==> src/rtl/cpu_types_pkg.sv <==
// Shared bus types for the ccif cache/memory interface.
package cpu_types_pkg;

    typedef logic [31:0] word_t;

    typedef enum logic [1:0] {
        FREE   = 2'd0,
        BUSY   = 2'd1,
        ACCESS = 2'd2,
        ERROR  = 2'd3
    } ramstate_t;

    typedef enum logic [1:0] {
        IDLE   = 2'd0,
        D_BUSY = 2'd1,
        D_GAP  = 2'd2,
        I_BUSY = 2'd3
    } arbState;

endpackage

==> src/rtl/mem_arbiter.sv <==
// Grants the single-port RAM to dcache or icache, keeping dcache block pairs intact
// and using a one-bit fairness flag so the icache cannot be starved by flushes.
module mem_arbiter
    import cpu_types_pkg::*;
#(
    parameter int ADDR_W = 32,
    parameter int DATA_W = 32
) (
    input  logic              CLK,
    input  logic              nRST,
    input  logic              dREN,
    input  logic              dWEN,
    input  logic [ADDR_W-1:0] daddr,
    input  logic [DATA_W-1:0] dstore,
    output logic              dwait,
    output logic [DATA_W-1:0] dload,
    input  logic              iREN,
    input  logic [ADDR_W-1:0] iaddr,
    output logic              iwait,
    output logic [DATA_W-1:0] iload,
    output logic              ramREN,
    output logic              ramWEN,
    output logic [ADDR_W-1:0] ramaddr,
    output logic [DATA_W-1:0] ramstore,
    input  logic [DATA_W-1:0] ramload,
    input  ramstate_t         ramstate
);

    arbState state_q, state_d;
    logic    dcnt_q, dcnt_d;
    logic    favor_q, favor_d;
    logic    dreq;

    assign dreq = dREN | dWEN;

    always_comb begin
        state_d  = state_q;
        dcnt_d   = dcnt_q;
        favor_d  = favor_q;
        dwait    = 1'b1;
        iwait    = 1'b1;
        dload    = '0;
        iload    = '0;
        ramREN   = 1'b0;
        ramWEN   = 1'b0;
        ramaddr  = '0;
        ramstore = '0;

        case (state_q)
            IDLE: begin
                if (favor_q && iREN) begin
                    state_d = I_BUSY;
                end else if (dreq) begin
                    state_d = D_BUSY;
                end else if (iREN) begin
                    state_d = I_BUSY;
                end
            end

            D_BUSY: begin
                ramaddr  = daddr;
                ramstore = dstore;
                ramWEN   = dWEN;
                ramREN   = dREN & ~dWEN;
                if (!dreq) begin
                    // Request abandoned before the RAM finished: drop the block.
                    state_d = IDLE;
                    dcnt_d  = 1'b0;
                end else if (ramstate == ACCESS) begin
                    dwait = 1'b0;
                    dload = dWEN ? '0 : ramload;
                    if (!dcnt_q) begin
                        dcnt_d  = 1'b1;
                        state_d = D_GAP;
                    end else begin
                        dcnt_d  = 1'b0;
                        favor_d = iREN;
                        state_d = IDLE;
                    end
                end
            end

            D_GAP: begin
                if (dreq) begin
                    state_d = D_BUSY;
                end else begin
                    dcnt_d  = 1'b0;
                    state_d = IDLE;
                end
            end

            I_BUSY: begin
                ramaddr = iaddr;
                ramREN  = 1'b1;
                if (!iREN) begin
                    state_d = IDLE;
                end else if (ramstate == ACCESS) begin
                    iwait   = 1'b0;
                    iload   = ramload;
                    favor_d = 1'b0;
                    state_d = IDLE;
                end
            end

            default: state_d = IDLE;
        endcase
    end

    always_ff @(posedge CLK or negedge nRST) begin
        if (!nRST) begin
            state_q <= IDLE;
            dcnt_q  <= 1'b0;
            favor_q <= 1'b0;
        end else begin
            state_q <= state_d;
            dcnt_q  <= dcnt_d;
            favor_q <= favor_d;
        end
    end

endmodule

==> config.mk <==
export PLATFORM = asap7
export DESIGN_NAME = mem_arbiter
export DESIGN_NICKNAME = d
export VERILOG_FILES = /design/src/rtl/cpu_types_pkg.sv /design/src/rtl/mem_arbiter.sv
export SDC_FILE = /design/constraint.sdc
export NUM_CORES = 1
export LEC_CHECK = 0
export ABC_CLOCK_PERIOD_IN_PS = 250
export BUFFER_PORTS_ARGS = -buffer_cell BUFx2_ASAP7_75t_R
export CAP_MARGIN = 20
export CORE_ASPECT_RATIO = 1.4
export CORE_MARGIN = 2.5
export CORE_UTILIZATION = 34
export CORNER = BC
export DETAILED_ROUTE_END_ITERATION = 12
export GPL_TIMING_DRIVEN = 0
export PLACE_DENSITY = 0.95
export REMOVE_ABC_BUFFERS = 1
export SLEW_MARGIN = 20
export SYNTH_ARGS = -nofsm -noshare
export SYNTH_HDL_FRONTEND = slang
export SYNTH_SLANG_ARGS = --single-unit
==> constraint.sdc <==
# times in ps, capacitances in fF
create_clock -name CLK -period 250 [get_ports CLK]
set_input_delay 50 -clock CLK [delete_from_list [all_inputs] [get_ports CLK]]
set_output_delay 50 -clock CLK [all_outputs]
set_load 0.5 [all_outputs]
After elaboration in Yosys (flattened, before gate mapping)

Cells that the tools add are included.

Register bits after elaboration: 4
Logic and storage cells: 63
Input port bits: 135
Output and inout bits: 132

Bitwise logic cells: 3
Eq/ne operators: 13
Muxes and demuxes: 37
Reduce and logical (&&, ||, !) cells: 7

Operators with widths:

| kind                 | number |
|---|---|
| $mux W32             | 8 |
| $pmux W32 S2         | 1 |
| $mux W1              | 16 |
| $mux W2              | 8 |
| $ne A2 B2 Y1 const B | 6 |
| $pmux W2 S4          | 1 |
| $eq A2 B2 Y1 const B | 3 |
| $ne A3 B3 Y1 const B | 2 |
| $pmux W1 S2          | 3 |
| $reduce_and A3 Y1    | 2 |
| $reduce_and A6 Y1    | 1 |
| $ne A4 B4 Y1 const B | 1 |
| $reduce_bool A2 Y1   | 2 |
| $eq A2 B1 Y1 const B | 1 |
| $logic_not A2 Y1     | 1 |
| $and A1 B1 Y1        | 1 |
| $logic_and A1 B1 Y1  | 1 |
| $not A1 Y1           | 1 |
| $or A1 B1 Y1         | 1 |

Longest topological paths before layout

Gate-level depths: netlist of run 1.

Depth in word-level cells: 4
Gate-level depth with buffers: 5
Depth with buffers taken out: 4

Worst setup path after synthesis of run 1

Ideal clock, no wire load.

Path type: register to output
From: reg state_q[0]
To: out dload[10]
Data arrival time: 159.0 ps
Path slack: 41.0 ps
Buffers on the path: 1
Data required time: 200.0 ps
Cell stages (with the launch flop): 6
Cell sequence: DFFASRHQNx1 > INVx4 > AND2x4 > AND4x2 > BUFx6f > AND2x4

Longest elaborated chain between the ends: 2

RTL lines:

| element                  | line               | text |
|---|---|---|
| start: declaration       | mem_arbiter.sv:29  | `arbState state_q, state_d;` |
| start signal: assignment | mem_arbiter.sv:115 | `state_q <= state_d;` |
| $eq A2 B1 Y1             | mem_arbiter.sv:49  | `case (state_q)` |
| $mux W32                 | mem_arbiter.sv:49  |  |
| end: declaration         | mem_arbiter.sv:16  | `output logic [DATA_W-1:0] dload,` |

Every way passes these cells.

Worst setup path after layout of run 1

From: reg state_q[1]
To: out ramaddr[26]

Longest elaborated chain between the ends: 2
Elaborated cells on any way between the ends: 3
Classes of those cells: 2 x eq/ne; 1 x mux

RTL lines:

| element                                             | line              | text |
|---|---|---|
| $eq A2 B2 Y1 / $eq A2 B1 Y1 (equally long branches) | mem_arbiter.sv:49 |  |
| $pmux W32 S2 (*)                                    | mem_arbiter.sv:49 |  |
| end: declaration                                    | mem_arbiter.sv:23 | `output logic [ADDR_W-1:0] ramaddr,` |

Mark *: on every way between the ends. The rest lies on a longest branch, timed or not.

==> flow_summary.json, run 1 <==
{
  "status": "completed",
  "rows": 36,
  "r2r_slack_ps": 64,
  "post-dp-hpwl_um": 1350,
  "setup_viol": 0,
  "drv_slew": 0,
  "path_class": "flop to primary output",
  "fmax_mhz": 4020,
  "drive_gt1_share_pct": 80.6,
  "vias": 3588,
  "cts_tree": "built",
  "peakVddDrop_mv": 6.20,
  "chipHeight_um": 15.1,
  "pre_cts_slack_ps": -45.6,
  "yosysTopAreaCellShare_pct": 42.7,
  "grt_overflow": 0,
  "async_reset_ff_share_pct": 100,
  "gp_congestion": 0.605,
  "worst_slew_pin_slew_ps": 52.7,
  "vias_per_cell": 5.96,
  "yosys_most_used_dff": "DFFASRHQNx1",
  "synth_top_area_cell": "AND2x2",
  "wl_per_cell_um": 2.66,
  "drcViolationCount": 0,
  "synth_common_cells": "120 x AND2x2, 38 x AND3x1, 37 x AO21x1, 20 x BUFx2, 12 x AND2x4",
  "clk_pin_slew_ps": 7,
  "syn_area_um2": 24.6,
  "clock-sinks": 4,
  "synthTopCellsByArea": "AND2x2 43%, AND3x1 14%, AO21x1 13%",
  "nNetsFinal": 667,
  "grt_setup_unrepaired": "yes",
  "reg2reg_depth": 5,
  "power.density_mw_per_mm2": 21200,
  "drtAntennaViolNets": 0,
  "wl_um": 1600,
  "first_pass_iters": 4,
  "crit_fanout": 25,
  "clk_latency_ps": 25,
  "finalHoldViolCount": 0,
  "fin_skew_ps": 0.853,
  "dieArea_um2": 184,
  "hp-class": "input port to asynchronous set/reset pin",
  "worstReg2RegEnd": "state_q[1]$_DFFE_PN0P_",
  "numCtsBuffers": 3,
  "port_buffers": 266,
  "timing.final.ws_setup_ps": 1.27,
  "maxSlewHeadroom_pct": 83.5,
  "yosysWarnings": 1,
  "r2r_start": "state_q[0]$_DFFE_PN0P_",
  "clk_path_buf_depth": 2,
  "grt_pass1_wl_um": 2130,
  "layout-area-overhead-vs-synth_pct": 94.8,
  "ys_ff_latch": 4,
  "synth_seq_area_share_pct": 6.17,
  "core-area_um2": 69.3,
  "htreeDepth": 1,
  "die_x_um": 12.2,
  "yosysMostFrequentCell": "AND2x2",
  "worstPathRequired_ps": 200,
  "yosys.cell_types.count": 20,
  "p_leak_uw": 0.0361,
  "worst_ep_arrival_time_ps": 199,
  "io-pin-count": 267,
  "antenna_cells": 0,
  "cap_violations": 0,
  "grt_max_degree": 37,
  "ctsHoldBuffers": 0,
  "first_iter_violations": 50,
  "avgSynthCellArea_um2": 0.0942,
  "critPathLaunchType": "flop",
  "layout_worst_path_cycle_share_pct": 99.5,
  "finalWorstPathRequiredPeriod_ps": 249,
  "setup_tns_ps": 0,
  "crit_path_end_kind": "primary output",
  "root_buffer": "BUFx2",
  "grt_pass1_vias": 3449,
  "start_util_pct": 35.5,
  "grt.total_usage_pct": 9.41,
  "synthCells": 261
}
[critical path: stages, from the launching register on]
cell and delay [ps]:
DFFASRHQNx1 57, BUFx12 30, BUFx16f 18, AND2x4 19
AO21x1 15, AND2x2 13, BUFx2 13
[per-layer routing]
layer / routed length [um] / track usage, % / share of wire (%) / up-vias
M6: 0 / 0 / 0 / 0
M2: 414 / 13.5 / 26 / 1719
M5: 121 / 4.75 / 7.5 / 2
M1: - / - / - / 1392
M4: 530 / 16.8 / 33 / 79
M7: 0 / 0 / 0 / -
M3: 536 / 13.3 / 33 / 396
[report_power, final]
group,internal (uW),switching [uW]
Clock,15.8,9.73
Combinational,552,377
Sequential,41.5,17.6
[registers in the layout, indices dropped and copies added (netlist names)]
signal and cells:
state_q 2, dcnt_q 1, favor_q 1
[through the flow]
stage	hold WS, ps	std cells	util (%)	power (uW)	instance area [um^2]
after global placement	47.6	578	63.8	886	44.2
after CTS	19.0	590	66.5	941	46.1
final	18.8	602	69.1	1010	47.9
after global routing	18.2	602	69.1	1060	47.9
after detailed placement	48.2	581	64.8	897	44.9
after floorplan	33.1	240	-	574	22.7
[repair_timing]
action | CTS | global route
pin swaps | 10 | 6
setup buffers | 4 | 7
endpoints found under the setup margin | 99 | 81
gates resized for setup | 15 | 16
gates cloned | 2 | 5
[area by class of cell]
class | instances | area (um^2)
Fill cell | 350 | 21.4
Multi-Input combinational cell | 227 | 21.6
Tie cell | 4 | 0.175
Timing Repair Buffer | 282 | 21.6
Sequential cell | 4 | 1.52
Inverter | 8 | 0.467
Tap cell | 72 | 2.10
Timing Repair inverter | 2 | 0.175
Clock buffer | 3 | 0.219
[layout by cell type, fill, tap and decap left out, drive strengths merged]
cell	netlist	final
TIEHI	1	4
NAND2	1	1
BUF	24	285
AO32	4	4
INV	8	10
AOI21	1	1
OR4	2	2
OAI22	1	1
AO21	37	37
AO22	2	2
AND4	1	3
DFFASRHQN	4	4
AND3	38	39
AND2	132	132
NOR2	4	4
OR2	1	1
[worst max path at each step]
| stage | end | from |
|---|---|---|
| 6_report | ramaddr[26] | state_q[1]$_DFFE_PN0P_ |
| 5_1_grt | dload[16] | state_q[1]$_DFFE_PN0P_ |
| 4_1_cts | dload[12] | state_q[0]$_DFFE_PN0P_ |
| 3_5_place_dp | dload[15] | state_q[0]$_DFFE_PN0P_ |
| 3_3_place_gp | ramaddr[13] | state_q[1]$_DFFE_PN0P_ |
| 2_1_floorplan | ramaddr[0] | state_q[1]$_DFFE_PN0P_ |
[logic make-up after synthesis]
logic type,after synthesis,share of synthesized area [%]
AO/OA/AOI/OAI,45,17.2
buffers and inverters,32,9.67
flip-flops,4,6.17
other,1,0.178
AND/OR/NAND/NOR,179,66.8
No activity file was read; power rests on OpenSTA's default activity.
==> run 2: changes to the inputs <==
--- a/config.mk
+++ b/config.mk
@@ -8,13 +8,16 @@
 export ABC_CLOCK_PERIOD_IN_PS = 250
 export BUFFER_PORTS_ARGS = -buffer_cell BUFx2_ASAP7_75t_R
 export CAP_MARGIN = 20
+export CELL_PAD_IN_SITES_DETAIL_PLACEMENT = 1
+export CELL_PAD_IN_SITES_GLOBAL_PLACEMENT = 1
 export CORE_ASPECT_RATIO = 1.4
 export CORE_MARGIN = 2.5
-export CORE_UTILIZATION = 34
+export CORE_UTILIZATION = 20
 export CORNER = BC
+export CTS_CLUSTER_SIZE = 16
 export DETAILED_ROUTE_END_ITERATION = 12
 export GPL_TIMING_DRIVEN = 0
-export PLACE_DENSITY = 0.95
+export PLACE_DENSITY = 0.94
 export REMOVE_ABC_BUFFERS = 1
 export SLEW_MARGIN = 20
 export SYNTH_ARGS = -nofsm -noshare
==> run 2 against run 1 <==
Cell count is 3.5% higher. Fmax fell by 0.28%. Sequential power decreased by 15%. Sequential share of layout area about the same. Critical endpoint is now dload[20]. Largest power group unchanged. Routed wire length up 7.5%. Worst hold slack worse by 8.4 ps. Cell area up 0.24%. Global-route usage fell by 1.8 points. Utilization is 28 points lower. Power shrank 2.4%. First-iteration DRC count is 4.0% lower.
==> flow_summary.json, run 2 (synthesis results as in run 1) <==
{
  "io-pin-count": 267,
  "htreeDepth": 1,
  "peakVddDrop_mv": 6.59,
  "finalWorstPathRequiredPeriod_ps": 249,
  "cap_violations": 0,
  "root_buffer": "BUFx4",
  "wl_per_cell_um": 2.77,
  "vias_per_cell": 5.65,
  "fmax_mhz": 4010,
  "worst_ep_arrival_time_ps": 199,
  "critPathLaunchType": "flop",
  "clk_pin_slew_ps": 8,
  "reg2reg_depth": 6,
  "status": "completed",
  "maxSlewHeadroom_pct": 77.8,
  "path_class": "flop to primary output",
  "r2r_start": "state_q[0]$_DFFE_PN0P_",
  "final_cell_mix": "260 x BUFx2, 119 x AND2x2, 37 x AO21x1, 37 x AND3x1, 13 x AND2x4",
  "highest_layer": "M5",
  "grt.total_usage_pct": 7.62,
  "worst_slew_pin_slew_ps": 70.9,
  "power.density_mw_per_mm2": 20600,
  "drcViolationCount": 0,
  "start_util_pct": 20.9,
  "port_buffers": 266,
  "fin_skew_ps": 0.956,
  "crit_fanout": 10,
  "numCtsBuffers": 3,
  "path_delay_family": "simple AND/OR/NAND/NOR gates",
  "grt_setup_unrepaired": "yes",
  "r2r_slack_ps": 76,
  "crit_path_end_kind": "primary output",
  "first_iter_violations": 48,
  "vias": 3517,
  "setup_viol": 0,
  "finalHoldViolCount": 0,
  "wl_m2_um": 480,
  "wl_um": 1720,
  "chipHeight_um": 18.1,
  "ctsHoldBuffers": 0,
  "worstReg2RegEnd": "state_q[1]$_DFFE_PN0P_",
  "nNetsFinal": 666,
  "cp_cell_sequence": "BUFx10 > AND2x4 > AND4x2 > BUFx6f > AND2x2 > BUFx2",
  "slowest_delay_ps": 47,
  "antenna_cells": 0,
  "grt_max_degree": 43,
  "clk_path_buf_depth": 2,
  "drtAntennaViolNets": 0,
  "hp-class": "input port to asynchronous set/reset pin",
  "post-dp-hpwl_um": 1470,
  "clk_latency_ps": 34,
  "drive_gt1_share_pct": 80.5,
  "layout-area-overhead-vs-synth_pct": 95.3,
  "gp_congestion": 0.555,
  "layout_worst_path_cycle_share_pct": 99.8,
  "reg_top3": "state_q (2), dcnt_q (1), favor_q (1)",
  "cts_tree": "built",
  "dr_wl_m3_um": 608,
  "core-area_um2": 118,
  "p_leak_uw": 0.0353,
  "critPathBufInv": 3,
  "die_x_um": 14.4,
  "final_common_cell": "BUFx2",
  "dieArea_um2": 260,
  "m4WireLength_um": 475,
  "drv_slew": 0,
  "grt_pass1_vias": 3746,
  "first_pass_iters": 4,
  "grt_overflow": 0,
  "cp_slowest_cell": "DFFASRHQNx1",
  "top_register": "state_q",
  "clock-sinks": 4,
  "worstPathRequired_ps": 200,
  "rows": 47,
  "grt_pass1_wl_um": 2410,
  "placed_area_um2": 45.4,
  "final_area_um2": 48.0,
  "setup_tns_ps": 0,
  "largest_reg_flops": 2
}
==> run 2: area by class of cell <==
cell class                      count  area, um^2
Tap cell                           94        2.74
Multi-Input combinational cell    227        21.3
Inverter                            8       0.452
Fill cell                         895        69.9
Timing Repair inverter              2       0.175
Clock buffer                        3       0.306
Timing Repair Buffer              281        21.4
Tie cell                            4       0.175
Sequential cell                     4        1.52
==> run 2: how the worst max path moves through the flow <==
stage	start	end	slack [ps]	depth (start not counted)
2_1_floorplan	state_q[1]$_DFFE_PN0P_	ramaddr[0]	-133	3
3_3_place_gp	state_q[1]$_DFFE_PN0P_	ramaddr[9]	-210	4
3_5_place_dp	state_q[0]$_DFFE_PN0P_	dload[24]	-52	5
4_1_cts	state_q[0]$_DFFE_PN0P_	iload[2]	1	6
5_1_grt	state_q[1]$_DFFE_PN0P_	dload[20]	-4	6
6_report	state_q[1]$_DFFE_PN0P_	dload[20]	0.6	6
==> run 2: timing repair <==
| item | in CTS | in global routing |
|---|---|---|
| gates cloned | 5 | 0 |
| resized for setup | 10 | 12 |
| pin swaps | 1 | 5 |
| hold endpoints to repair | 0 | 0 |
| setup endpoints to repair | 132 | 30 |
| setup buffers | 12 | 1 |
==> run 2: stage by stage <==
stage	instances	util, %	setup slack, ps	hold WS [ps]	total power, uW
after detailed placement	603	38.6	-51.8	47.9	906
after global placement	600	38.1	-210	47.4	892
final	623	40.7	0.583	10.4	990
after CTS	622	40.2	0.955	9.73	999
after floorplan	240	-	-133	33.1	574
after global routing	623	40.7	-3.76	10.1	1050
==> run 2: where the power goes <==
| part | leakage [uW] | switching, uW | internal [uW] |
|---|---|---|---|
| sequential | 0.000472 | 8.54 | 41.5 |
| combinational | 0.0346 | 383 | 518 |
| clock | 0.000228 | 10.5 | 28.4 |
==> run 2: metal layers <==
layer  vias to the layer above  global-route usage (%)
M1                        1390                       -
M2                        1652                    10.9
M3                         374                    12.3
M4                         101                    11.4
M5                           0                    3.90
M6                           0                       0
M7                           -                       0
==> run 3: changes to the inputs <==
--- a/config.mk
+++ b/config.mk
@@ -14,12 +14,14 @@
 export CORE_MARGIN = 2.5
 export CORE_UTILIZATION = 20
 export CORNER = BC
+export CTS_BUF_LIST = BUFx16f_ASAP7_75t_R
 export CTS_CLUSTER_SIZE = 16
 export DETAILED_ROUTE_END_ITERATION = 12
+export GPL_ROUTABILITY_DRIVEN = 0
 export GPL_TIMING_DRIVEN = 0
 export PLACE_DENSITY = 0.94
 export REMOVE_ABC_BUFFERS = 1
-export SLEW_MARGIN = 20
+export SLEW_MARGIN = 15
 export SYNTH_ARGS = -nofsm -noshare
 export SYNTH_HDL_FRONTEND = slang
 export SYNTH_SLANG_ARGS = --single-unit
==> run 3 against run 2 <==
Die area unchanged. Sequential cell count stayed put. Power grew 6.6%. Critical path depth unchanged. Routed wire length decreased by 2.7%. Cell count shrank 0.96%.
==> flow_summary.json, run 3 (synthesis results as in run 1) <==
{
  "status": "completed",
  "worst_ep_arrival_time_ps": 192,
  "path_class": "flop to primary output",
  "antenna_cells": 0,
  "timing.final.ws_setup_ps": 7.86,
  "hp-class": "input port to asynchronous set/reset pin",
  "grt_pass1_wl_um": 2350,
  "core-area_um2": 118,
  "nNetsFinal": 660,
  "power.density_mw_per_mm2": 22100,
  "vias_per_cell": 5.62,
  "power_frac_comb_pct": 83.1,
  "io-pin-count": 267,
  "p_leak_uw": 0.0349,
  "cts_tree": "built",
  "reg_top3": "state_q (2), dcnt_q (1), favor_q (1)",
  "switching_share_pct": 38.2,
  "drv_slew": 0,
  "wl_per_cell_um": 2.72,
  "drive_gt1_share_pct": 80.3,
  "start_util_pct": 20.9,
  "drcViolationCount": 0,
  "m4WireLength_um": 474,
  "root_buffer": "BUFx16f",
  "cp_slowest_cell": "DFFASRHQNx1",
  "power.internal_uw": 652,
  "critPathLaunchType": "flop",
  "final_cell_mix": "266 x BUFx2, 120 x AND2x2, 37 x AO21x1, 37 x AND3x1, 12 x AND2x4",
  "clk_path_buf_depth": 2,
  "grt.m4_usage_pct": 11.5,
  "reg2reg_depth": 5,
  "pre_cts_slack_ps": -50.1,
  "grt_overflow": 0,
  "grt_pass1_vias": 3612,
  "peakVddDrop_mv": 6.71,
  "vias": 3465,
  "htreeDepth": 1,
  "power_frac_seq_pct": 4.8,
  "crit_path_end_kind": "primary output",
  "first_iter_violations": 54,
  "cp_cell_sequence": "BUFx10 > AND2x4 > AND4x2 > BUFx6f > AND2x2 > BUFx2",
  "rows": 47,
  "finalWorstPathRequiredPeriod_ps": 242,
  "grtUsagem2_pct": 10.6,
  "p_sw_uw": 403,
  "port_buffers": 266,
  "worst_slew_pin_slew_ps": 73.2,
  "grt_setup_unrepaired": "no",
  "fin_skew_ps": 0.773,
  "final_area_um2": 47.7,
  "r2r_start": "state_q[0]$_DFFE_PN0P_",
  "drtAntennaViolNets": 0,
  "top_register": "state_q",
  "worstPathRequired_ps": 200,
  "final_common_cell": "BUFx2",
  "numCtsBuffers": 3,
  "maxSlewHeadroom_pct": 77.1,
  "clk_pin_slew_ps": 5,
  "r2r_slack_ps": 85,
  "wl_m2_um": 462,
  "grt_max_degree": 37,
  "dr_wl_m3_um": 578,
  "crit_fanout": 19,
  "post-dp-hpwl_um": 1470,
  "dieArea_um2": 260,
  "placed_area_um2": 45.6,
  "cap_violations": 0,
  "setup_viol": 0,
  "chipHeight_um": 18.1,
  "worstReg2RegEnd": "state_q[1]$_DFFE_PN0P_",
  "gr-usage-m3_pct": 11.8,
  "fmax_mhz": 4130,
  "layout-area-overhead-vs-synth_pct": 93.9,
  "finalHoldViolCount": 0,
  "clock-sinks": 4,
  "slowest_delay_ps": 43,
  "top_usage_layer": "M3",
  "wl_um": 1680,
  "layout_worst_path_cycle_share_pct": 96.9,
  "grt.total_usage_pct": 7.44,
  "die_x_um": 14.4,
  "power.share.clock_pct": 12.2,
  "largest_reg_flops": 2,
  "first_pass_iters": 4,
  "clk_latency_ps": 27
}
run 3: cell types whose count changed in the layout (fill, tap and decap cells not counted):
cell | before | now
BUFx12f | 0 | 1
BUFx6f | 8 | 1
AND3x4 | 2 | 1
AND2x2 | 119 | 120
BUFx4 | 3 | 0
BUFx3 | 12 | 6
BUFx16f | 0 | 3
BUFx4f | 0 | 1
BUFx2 | 260 | 266
AND2x4 | 13 | 12
run 3: final cells by class:
class,instances,area (um^2)
Timing Repair Buffer,276,20.6
Multi-Input combinational cell,226,21.0
Sequential cell,4,1.52
Fill cell,916,70.2
Tap cell,94,2.74
Tie cell,4,0.175
Inverter,8,0.452
Clock buffer,3,0.962
Timing Repair inverter,2,0.175
run 3: what timing repair did:
action | CTS | global route
gates resized for setup | 7 | 2
setup buffers | 7 | 1
hold buffers | 0 | 0
cloned | 4 | 0
setup endpoints to repair | 99 | 30
pin swaps | 1 | 0
run 3: how the worst max path moves through the flow:
stage / to / startpoint
global placement: ramaddr[9] / state_q[1]$_DFFE_PN0P_
floorplan: ramaddr[0] / state_q[1]$_DFFE_PN0P_
finish: dload[0] / state_q[1]$_DFFE_PN0P_
CTS: ramaddr[9] / state_q[1]$_DFFE_PN0P_
detailed placement: dload[24] / state_q[0]$_DFFE_PN0P_
global route: dload[20] / state_q[1]$_DFFE_PN0P_
run 3: metrics by stage:
stage | power (uW) | hold slack [ps] | setup TNS [ps] | utilization (%) | std cells
after floorplan | 574 | 33.1 | -9754 | - | 240
after global placement | 892 | 47.4 | -16728 | 38.1 | 600
after detailed placement | 913 | 48.8 | -3388 | 38.7 | 603
after CTS | 1080 | 17.9 | 0 | 40.5 | 617
after global routing | 1110 | 19.9 | 0 | 40.4 | 617
final | 1050 | 19.0 | 0 | 40.4 | 617
run 3: power by group through the flow:
stage          clock network (uW)  registers, uW  logic, uW
3_3_place_gp                    0            112        781
4_1_cts                       129           50.5        903
5_1_grt                       130           51.4        931
3_5_place_dp                    0           63.7        849
2_1_floorplan                   0            101        472
6_report                      128           50.4        876
run 3: worst max-delay path: cells and delay by family (launching register included):
kind	cells	cell delay (ps)
simple gates	3	64
buf+inv	3	53
flops	1	43
run 3: routing by layer:
| metal | up-vias | part of all wire [%] |
|---|---|---|
| M6 | 0 | 0 |
| M5 | 0 | 9.7 |
| M3 | 346 | 34 |
| M2 | 1649 | 28 |
| M1 | 1376 | - |
| M7 | - | 0 |
| M4 | 94 | 28 |
